File: config.mk
export PLATFORM = ihp-sg13g2
export DESIGN_NAME = clock_enable_ctrl
export DESIGN_NICKNAME = d
export VERILOG_FILES = /design/src/rtl/clock_enable_ctrl.sv
export SDC_FILE = /design/constraint.sdc
export NUM_CORES = 1
export LEC_CHECK = 0
export ABC_AREA = 1
export BUFFER_PORTS_ARGS = -buffer_cell sg13g2_buf_2
export CAP_MARGIN = 10
export CORE_MARGIN = 18
export CORE_UTILIZATION = 64
export CTS_BUF_LIST = sg13g2_buf_4
export DETAILED_ROUTE_END_ITERATION = 10
export GPL_ROUTABILITY_DRIVEN = 0
export PLACE_DENSITY = 0.89
export SLEW_MARGIN = 20
export SYNTH_ARGS = -nofsm -noshare
export SYNTH_HDL_FRONTEND = slang
export SYNTH_SLANG_ARGS = --single-unit
File: constraint.sdc
create_clock -name clk -period 2.4 [get_ports clk]
set_input_delay 0.24 -clock clk [delete_from_list [all_inputs] [get_ports clk]]
set_output_delay 0.24 -clock clk [all_outputs]
set_load 0.02 [all_outputs]
File: src/rtl/clock_enable_ctrl.sv
// Activity-driven clock-enable generator feeding gated_clock.enable_in.
// Wakes on request, reports ready after settling, shuts down after an idle run via a one-cycle drain.

module clock_enable_ctrl_param_check #(
  parameter int IDLE_CYCLES = 4,
  parameter int WAKE_CYCLES = 2,
  parameter int CNT_W       = 8
) ();

  // Elaboration-time rejection of unsupported parameter values
  if ((IDLE_CYCLES < 1) || (IDLE_CYCLES > 255)) begin : g_bad_idle
    $error("clock_enable_ctrl: IDLE_CYCLES must be within 1..255");
  end
  if ((WAKE_CYCLES < 1) || (WAKE_CYCLES > 255)) begin : g_bad_wake
    $error("clock_enable_ctrl: WAKE_CYCLES must be within 1..255");
  end
  if (CNT_W < 1) begin : g_bad_cnt_w
    $error("clock_enable_ctrl: CNT_W must be at least 1");
  end

endmodule

module clock_enable_ctrl #(
  parameter int IDLE_CYCLES = 4,
  parameter int WAKE_CYCLES = 2,
  parameter int CNT_W       = 8
) (
  input  logic             clk,
  input  logic             reset_in,
  input  logic             req_in,
  input  logic             force_on_in,
  input  logic             clear_stats_in,
  output logic             enable_out,
  output logic             ready_out,
  output logic [1:0]       state_out,
  output logic [CNT_W-1:0] en_cycles_out
);

  typedef enum logic [1:0] {
    ST_OFF   = 2'd0,
    ST_WAKE  = 2'd1,
    ST_ON    = 2'd2,
    ST_DRAIN = 2'd3
  } state_t;

  localparam logic [7:0]       WAKE_LAST = 8'(WAKE_CYCLES - 1);
  localparam logic [7:0]       IDLE_LAST = 8'(IDLE_CYCLES - 1);
  localparam logic [CNT_W-1:0] CNT_MAX   = {CNT_W{1'b1}};

  state_t           state_r;
  state_t           state_next_s;
  logic [7:0]       wake_cnt_r;
  logic [7:0]       wake_cnt_next_s;
  logic [7:0]       idle_cnt_r;
  logic [7:0]       idle_cnt_next_s;
  logic             enable_r;
  logic             ready_r;
  logic [CNT_W-1:0] en_cycles_r;
  logic             active_s;

  clock_enable_ctrl_param_check #(
    .IDLE_CYCLES (IDLE_CYCLES),
    .WAKE_CYCLES (WAKE_CYCLES),
    .CNT_W       (CNT_W)
  ) u_param_check ();

  assign active_s = req_in | force_on_in;

  // Next-state and counter update logic
  always_comb begin
    state_next_s    = state_r;
    wake_cnt_next_s = wake_cnt_r;
    idle_cnt_next_s = idle_cnt_r;
    case (state_r)
      ST_OFF: begin
        if (active_s) begin
          state_next_s    = ST_WAKE;
          wake_cnt_next_s = 8'd0;
        end else begin
          state_next_s    = ST_OFF;
        end
      end
      ST_WAKE: begin
        // Requests are ignored while the gated domain settles
        if (wake_cnt_r == WAKE_LAST) begin
          state_next_s    = ST_ON;
          wake_cnt_next_s = 8'd0;
          idle_cnt_next_s = 8'd0;
        end else begin
          state_next_s    = ST_WAKE;
          wake_cnt_next_s = wake_cnt_r + 8'd1;
        end
      end
      ST_ON: begin
        if (active_s) begin
          idle_cnt_next_s = 8'd0;
        end else if (idle_cnt_r == IDLE_LAST) begin
          state_next_s    = ST_DRAIN;
          idle_cnt_next_s = 8'd0;
        end else begin
          idle_cnt_next_s = idle_cnt_r + 8'd1;
        end
      end
      ST_DRAIN: begin
        // A late request resumes without a second wake-up period
        if (active_s) begin
          state_next_s = ST_ON;
        end else begin
          state_next_s = ST_OFF;
        end
        idle_cnt_next_s = 8'd0;
      end
      default: begin
        state_next_s    = ST_OFF;
        wake_cnt_next_s = 8'd0;
        idle_cnt_next_s = 8'd0;
      end
    endcase
  end

  // State, counters and registered Moore outputs
  always_ff @(posedge clk) begin
    if (reset_in) begin
      state_r    <= ST_OFF;
      wake_cnt_r <= 8'd0;
      idle_cnt_r <= 8'd0;
      enable_r   <= 1'b0;
      ready_r    <= 1'b0;
    end else begin
      state_r    <= state_next_s;
      wake_cnt_r <= wake_cnt_next_s;
      idle_cnt_r <= idle_cnt_next_s;
      enable_r   <= (state_next_s != ST_OFF);
      ready_r    <= (state_next_s == ST_ON);
    end
  end

  // Saturating enabled-cycle statistics counter
  always_ff @(posedge clk) begin
    if (reset_in) begin
      en_cycles_r <= {CNT_W{1'b0}};
    end else if (clear_stats_in) begin
      en_cycles_r <= {CNT_W{1'b0}};
    end else if (enable_r && (en_cycles_r != CNT_MAX)) begin
      en_cycles_r <= en_cycles_r + CNT_W'(1);
    end else begin
      en_cycles_r <= en_cycles_r;
    end
  end

  assign enable_out    = enable_r;
  assign ready_out     = ready_r;
  assign state_out     = state_r;
  assign en_cycles_out = en_cycles_r;

endmodule

==> metrics.cfg, run 1 <==
[route]
wl_metal4_um=163
metal3_length_um=1630
drcViolationCount=0
routed_wl_um=4130
drtIter0Drc=55
routed_via_density=5.52
wl_metal2_um=2340
wl_per_cell_um=17.6
ant_nets=0
dr.pass1.iters=4
vias=1292

[critical_path]
cp-start-kind=flop
slowest_stage=dfrbpq_1
r2r_slack_ns=1.28
endpoint_kind=flop
reg2reg_from=state_out[0]
crit_fanout=6
path_class=flop to flop
crit_family=simple AND/OR/NAND/NOR gates
cp.arrival_ns=1.17
cp.depth=5
cp_cell_sequence=nor3_1, nor2_1, a21oi_1, inv_1, nor4_1
cp.required_ns=2.44
ff2ff_path_depth=5
cp-startpoint=state_out[0]
worstReg2RegEnd=wake_cnt_r[5]
slowest_delay_ns=0.24
timing.critical_path.buf_inv=1

[placement]
io_buffers=16
post-place-ws_ns=1.25
hpwl_um=3270
post_dp_cell_area_mm2=0.00301

[global_routing]
antenna_found_initial=0
grt_usage_pct=6.34
grt_overflow=0
grt_pass1_wl_um=7160
grt_pass1_vias=1285
grt_max_degree=9

[floorplan]
rows=16
die_w_um=101
core_mm2=0.00386
n_tap_cell=0
initial_core_util_pct=69.0
io_pins=17
die-area_mm2=0.0101
chipHeight_um=101

[sta]
hold_viol=0
setup_viol_count_final=0
worst_pin_slew_ns=0.258
rsz0062_at_grt=false
drv_fanout=0
slew_headroom_pct=89.7
fmax_ghz=0.891
fin_ws_ns=1.28
finalSetupTns_ns=0
final.min_clock_period_ns=1.12
slew_violations=0
finalCritPeriodShare_pct=46.8
skew_ns=0.00760

[finish]
num-fill-cells=170
design_area_mm2=0.00308
diodes=0
layout_common_cells=nand2_1 (30), nor2_1 (29), dfrbpq_1 (28), tiehi (28), inv_1 (27)
layout_commonest_cell=nand2_1
area_growth_pct=15.8
layout.nets=241
drive_gt1_share_pct=15.0

[logic_synthesis]
ys_top_cells_by_area=dfrbpq_1 (51%), nand2_1 (8.2%), nor2_1 (7.9%), a21oi_1 (6.1%), inv_1 (5.5%)
synth_area_mm2=0.00266
ys_ff_latch=28
yosysTopAreaCell=dfrbpq_1
avgSynthCellArea_um2=14.4
synth_top_area_share_pct=51.5
synthDistinctLibCells=23
synthCells=185
synth-seq-area-share_pct=51.5
ys_warn_count=1

[power_and_ir_drop]
leakage_nw=59.3
p_per_area_mw_per_mm2=288
ir_worst_vdd_mv=2.76

[cts]
cts.sinks=28
cts_root_buf=buf_4
cts_buffers=5
cts_hold_buf=0
cts_max_path_buffers=2
cts_resized=0
cts_setup_buffers=0
cts_tree=built
insertion_delay_ns=0.20
path_clk_slew_ns=0.05
htree_levels=2

[worst_hold_path]
worstHoldPathType=input port to flop
whs_endpoint=wake_cnt_r[1]
min_from=reset_in
whs_path_depth=2

[job]
maxCapViolCount=0

[status]
status=finished, final reports clean

how the worst max path moves through the flow:
stage / endpoint / slack [ns]
global placement: enable_out / 1.35
finish: wake_cnt_r[5] / 1.28
CTS: wake_cnt_r[5] / 1.30
global route: wake_cnt_r[5] / 1.16
detailed placement: wake_cnt_r[5] / 1.25
floorplan: en_cycles_out[4] / 1.41
metal layers:
metal	up-vias	share of wire, %	track usage [%]
Metal5	-	0	0
Metal4	0	3.9	0
Metal3	38	39	9.00
Metal2	566	57	17.4
Metal1	688	-	-
kinds of logic (layout without fill, tap and decap cells):
logic type | count (synthesis) | after routing | share of synthesized area [%]
xor gates and xnor gates | 3 | 3 | 1.63
DFF | 28 | 28 | 51.5
and+or+nand+nor | 96 | 96 | 30.6
buffers and inverters | 29 | 51 | 6.20
AOI/OAI and AO/OA | 28 | 28 | 9.81
other | 1 | 28 | 0.272
flip-flops by register name, summed over array words and instances (netlist names):
signal and count:
idle_cnt_r 8, en_cycles_out 8, enable_out 1, ready_out 1, wake_cnt_r 8, state_out 2
stage by stage:
| stage | util (%) | hold slack [ns] | instances | power, mW |
|---|---|---|---|---|
| after detailed placement | 78.0 | 0.292 | 229 | 0.725 |
| after global placement | 78.0 | 0.288 | 229 | 0.723 |
| final | 79.9 | 0.200 | 234 | 0.888 |
| after CTS | 79.9 | 0.196 | 234 | 0.889 |
| after global routing | 79.9 | 0.211 | 234 | 0.914 |
| after floorplan | - | 0.279 | 212 | 0.704 |
cell usage after synthesis, drive strengths merged:
cell type / n
nand2: 36
inv: 28
nand3: 9
nor4: 3
nor2b: 2
buf: 1
o21ai: 8
and3: 1
nand4: 4
tiehi: 1
nor3: 7
a22oi: 1
nor2: 32
a21oi: 19
nand2b: 2
xnor2: 3
dfrbpq: 28
final cells by class:
type	instances	area (um2)	share of cell area (%)
tie	28	203	6.59
clock buffer	5	72.6	2.35
inverter	28	158	5.12
multi-input combinational	127	1120	36.3
timing repair buffer	18	160	5.18
sequential	28	1370	44.5
report_power, final:
part	total (mW)	switching (mW)	internal (mW)
clock network	0.171	0.0937	0.0771
logic	0.0636	0.0441	0.0195
registers	0.654	0.0104	0.643
(Power assumes the default switching activity.)
==> run 2, diff against run 1 <==
--- a/config.mk
+++ b/config.mk
@@ -9,11 +9,11 @@
 export BUFFER_PORTS_ARGS = -buffer_cell sg13g2_buf_2
 export CAP_MARGIN = 10
 export CORE_MARGIN = 18
-export CORE_UTILIZATION = 64
+export CORE_UTILIZATION = 53
 export CTS_BUF_LIST = sg13g2_buf_4
 export DETAILED_ROUTE_END_ITERATION = 10
 export GPL_ROUTABILITY_DRIVEN = 0
-export PLACE_DENSITY = 0.89
+export PLACE_DENSITY = 0.78
 export SLEW_MARGIN = 20
 export SYNTH_ARGS = -nofsm -noshare
 export SYNTH_HDL_FRONTEND = slang
==> constraint.sdc (replaced) <==
create_clock -name clk -period 0.98 [get_ports clk]
set_input_delay 0.098 -clock clk [delete_from_list [all_inputs] [get_ports clk]]
set_output_delay 0.098 -clock clk [all_outputs]
set_load 0.02 [all_outputs]
==> metrics.cfg, run 2 (same netlist as run 1, synthesis figures left out) <==
[worst_hold_path]
whs_path_depth=4
worstHoldPathType=input port to flop

[cts]
cts.sinks=28
cts_tree=built
htree_levels=2
insertion_delay_ns=0.20
cts_max_path_buffers=2
path_clk_slew_ns=0.05
cts_root_buf=buf_4
cts_hold_buf=0
cts_buffers=5

[sta]
fmax_ghz=1.00
setup_viol_count_final=1
rsz0062_at_grt=true
drv_fanout=0
skew_ns=0.00750
slew_violations=0
final.min_clock_period_ns=0.997
worst_pin_slew_ns=0.273
finalCritPeriodShare_pct=102
fin_ws_ns=-0.0166
hold_viol=0
slew_headroom_pct=89.1

[power_and_ir_drop]
leakage_nw=98.6
switching_power_mw=0.400
seqPwrFrac_pct=70.9
power_frac_comb_pct=9.1
netSwitchingFraction_pct=17.8
p_int_mw=1.84
finalPower_mw=2.24
p_per_area_mw_per_mm2=661
clkPwrFrac_pct=20.1
ir_worst_vdd_mv=7.28

[critical_path]
path_class=flop to flop
cp.arrival_ns=1.09
endpoint_kind=flop
cp.required_ns=1.07
ff2ff_path_depth=10
cp-start-kind=flop
crit_fanout=6

[job]
maxCapViolCount=0

[finish]
diodes=0
drive_gt1_share_pct=22.7
area_growth_pct=27.5
layout.nets=268
layout_commonest_cell=inv_1
layout_common_cells=inv_1 (30), nand2_1 (28), tiehi (28)

[floorplan]
io_pins=17
die-area_mm2=0.0114
die_w_um=107
n_tap_cell=0
rows=18
chipHeight_um=107
initial_core_util_pct=55.5
core_mm2=0.00480

[route]
wl_metal2_um=2440
routed_via_density=5.04
wl_per_cell_um=16.5
drtIter0Drc=66
top_layer=Metal4
ant_nets=0
vias=1330
metal3_length_um=1810
routed_wl_um=4350
wl_metal4_um=109
dr.pass1.iters=4
drcViolationCount=0

[global_routing]
grt_overflow=0
grt_max_degree=9
grt_pass1_vias=1310
grt_usage_pct=5.62
antenna_found_initial=0
grt_pass1_wl_um=7110

[placement]
hpwl_um=3200
post-place-ws_ns=-0.00869
io_buffers=16

[status]
violations=negative setup slack
status=finished, violations left

-- run 2: worst max-delay path, stage by stage, from the launching register on --
cell,delay [ns]
dfrbpq_2,0.20
nand2_2,0.06
nor2b_2,0.07
nand2_2,0.07
nor3_2,0.10
nand2_2,0.08
nand2_2,0.10
buf_1,0.10
nor2_2,0.04
nor2_2,0.06
nor2_2,0.03
-- run 2: power by group through the flow --
stage | Combinational [mW] | Clock [mW] | Sequential [mW]
final | 0.204 | 0.450 | 1.59
after CTS | 0.181 | 0.465 | 1.59
after floorplan | 0.0969 | 0 | 1.63
after global routing | 0.229 | 0.504 | 1.59
after detailed placement | 0.178 | 0 | 1.61
after global placement | 0.179 | 0 | 1.61
-- run 2: final cells by class --
cell class / count / area (um2)
tie: 28 / 203
sequential: 28 / 1380
clock buffer: 5 / 72.6
inverter: 28 / 158
fill: 248 / 1400
timing repair buffer: 45 / 367
multi-input combinational: 127 / 1200
clock inverter: 3 / 16.3
-- run 2: per-layer routing --
| metal | vias up | global-route usage [%] |
|---|---|---|
| Metal1 | 745 | - |
| Metal2 | 566 | 14.3 |
| Metal3 | 19 | 8.63 |
| Metal4 | 0 | 0.216 |
| Metal5 | - | 0 |
-- run 2: timing repair --
item	4_1_cts	5_1_grt
setup buffers	7	6
gates resized for setup	0	21
pin swaps	3	12
setup endpoints to repair	1	19
-- run 2: path summary, 6_finish.rpt --
check / endpoint / slack [ns] / start
setup / recovery: en_cycles_out[4] / -0.02 / en_cycles_out[0]
hold / removal: wake_cnt_r[2] / 0.15 / reset_in
setup reg to reg: en_cycles_out[4] / -0.02 / en_cycles_out[0]
hold reg to reg: idle_cnt_r[3] / 0.31 / idle_cnt_r[3]
-- run 2: metrics by stage --
stage               instances  util (%)   TNS, ns  cell area (um2)  hold slack, ns
floorplan                 212         -         0             2860           0.257
global placement          243      65.0         0             3120           0.293
detailed placement        243      65.0  -0.00869             3120           0.298
CTS                       258      68.0         0             3260           0.151
global route              264      70.7    -0.317             3400           0.161
finish                    264      70.7   -0.0166             3400           0.150
==> run 3, diff against run 2 <==
--- a/config.mk
+++ b/config.mk
@@ -14,6 +14,7 @@
 export DETAILED_ROUTE_END_ITERATION = 10
 export GPL_ROUTABILITY_DRIVEN = 0
 export PLACE_DENSITY = 0.78
+export RECOVER_POWER = 100
 export SLEW_MARGIN = 20
 export SYNTH_ARGS = -nofsm -noshare
 export SYNTH_HDL_FRONTEND = slang
==> metrics.cfg, run 3 (same netlist as run 1, synthesis figures left out) <==
[worst_hold_path]
worstHoldPathType=input port to flop
min_from=reset_in
whs_path_depth=4

[placement]
hpwl_um=3200
post-place-ws_ns=-0.00869
io_buffers=16

[power_and_ir_drop]
leakage_nw=98.2
ir_worst_vdd_mv=7.28
p_int_mw=1.84
clkPwrFrac_pct=20.1
seqPwrFrac_pct=70.9
switching_power_mw=0.400
power_frac_comb_pct=9.1
netSwitchingFraction_pct=17.8
p_per_area_mw_per_mm2=662

[cts]
path_clk_slew_ns=0.05
cts_root_buf=buf_4
cts_tree=built
htree_levels=2
insertion_delay_ns=0.20
cts_max_path_buffers=2
cts_hold_buf=0
cts_buffers=5
cts.sinks=28

[global_routing]
grt_pass1_vias=1310
grt_overflow=0
grt_usage_pct=5.62
grt_pass1_wl_um=7110
grt_max_degree=9
antenna_found_initial=0

[critical_path]
reg2reg_from=en_cycles_out[0]
crit_top_cell=nand2_2
crit_fanout=6
slowest_delay_ns=0.20
endpoint_kind=flop
cp.required_ns=1.07
cp-start-kind=flop
cp-startpoint=en_cycles_out[0]
slowest_stage=dfrbpq_2
path_class=flop to flop
ff2ff_path_depth=10
cp.arrival_ns=1.09
cp_cell_sequence=nand2_2, nor2b_2, nand2_2, nor3_2, nand2_2, nand2_2, buf_1, nor2_2, nor2_2, nor2_2

[route]
ant_nets=0
dr.pass1.iters=4
wl_per_cell_um=16.5
wl_metal2_um=2430
drcViolationCount=0
routed_wl_um=4350
wl_metal4_um=120
metal3_length_um=1810
vias=1332
routed_via_density=5.05
drtIter0Drc=62

[sta]
hold_viol=0
drv_fanout=0
final.min_clock_period_ns=0.995
slew_violations=0
fin_ws_ns=-0.0151
skew_ns=0.00743
rsz0062_at_grt=true
finalCritPeriodShare_pct=102
fmax_ghz=1.00
setup_viol_count_final=1
worst_pin_slew_ns=0.270
slew_headroom_pct=89.2

[floorplan]
n_tap_cell=0
io_pins=17
die-area_mm2=0.0114
die_w_um=107
rows=18
chipHeight_um=107
core_mm2=0.00480
initial_core_util_pct=55.5

[status]
violations=negative setup slack
status=finished, violations left

[finish]
layout.nets=268
drive_gt1_share_pct=21.2
final_util_pct=70.6
layout_common_cells=inv_1 (30), buf_1 (30), nand2_1 (28), tiehi (28)
diodes=0
area_growth_pct=27.2

[job]
maxCapViolCount=0

## run 3: power by group through the flow
stage	Clock (mW)	Sequential, mW	Combinational [mW]
floorplan	0	1.63	0.0969
global placement	0	1.61	0.179
detailed placement	0	1.61	0.178
CTS	0.465	1.59	0.181
global route	0.504	1.59	0.229
finish	0.450	1.59	0.204
## run 3: worst max-delay path, delay by kind of cell, from the launching register on
kind                   cells  cell delay [ns]
DFF                        1             0.20
and+or+nand+nor            9             0.61
buffers and inverters      1             0.10
## run 3: final cells by class
type                    instances  area, um2
inverters                      28        158
clock inverters                 3       16.3
clock buffers                   5       72.6
tie cells                      28        203
flip-flops and latches         28       1380
multi-input cells             127       1200
fillers                       252       1410
repair buffers                 45        359
## run 3: timing repair
action	in CTS	in global routing
setup endpoints to repair	1	19
gates cloned	0	0
pin swaps	3	12
setup buffers	7	6
resized for setup	0	21
## run 3: through the flow
stage                     hold slack [ns]  std cells  power, mW  area (um2)   TNS, ns
final                               0.150        264       2.24        3390   -0.0151
after CTS                           0.151        258       2.23        3260         0
after detailed placement            0.298        243       1.79        3120  -0.00869
after global routing                0.161        264       2.32        3390    -0.317
after global placement              0.293        243       1.79        3120         0
after floorplan                     0.257        212       1.73        2860         0
## run 3: path summary, 6_finish.rpt
check	endpoint	slack, ns
setup / recovery	en_cycles_out[4]	-0.02
hold / removal	wake_cnt_r[2]	0.15
hold reg to reg	idle_cnt_r[3]	0.31
setup reg to reg	en_cycles_out[4]	-0.02
## run 3: routing by layer
metal   vias up  global-route usage (%)  share of wire, %
Metal5        -                       0                 0
Metal4        0                   0.216               2.8
Metal3       24                    8.63                41
Metal2      563                    14.3                56
Metal1      745                       -                 -
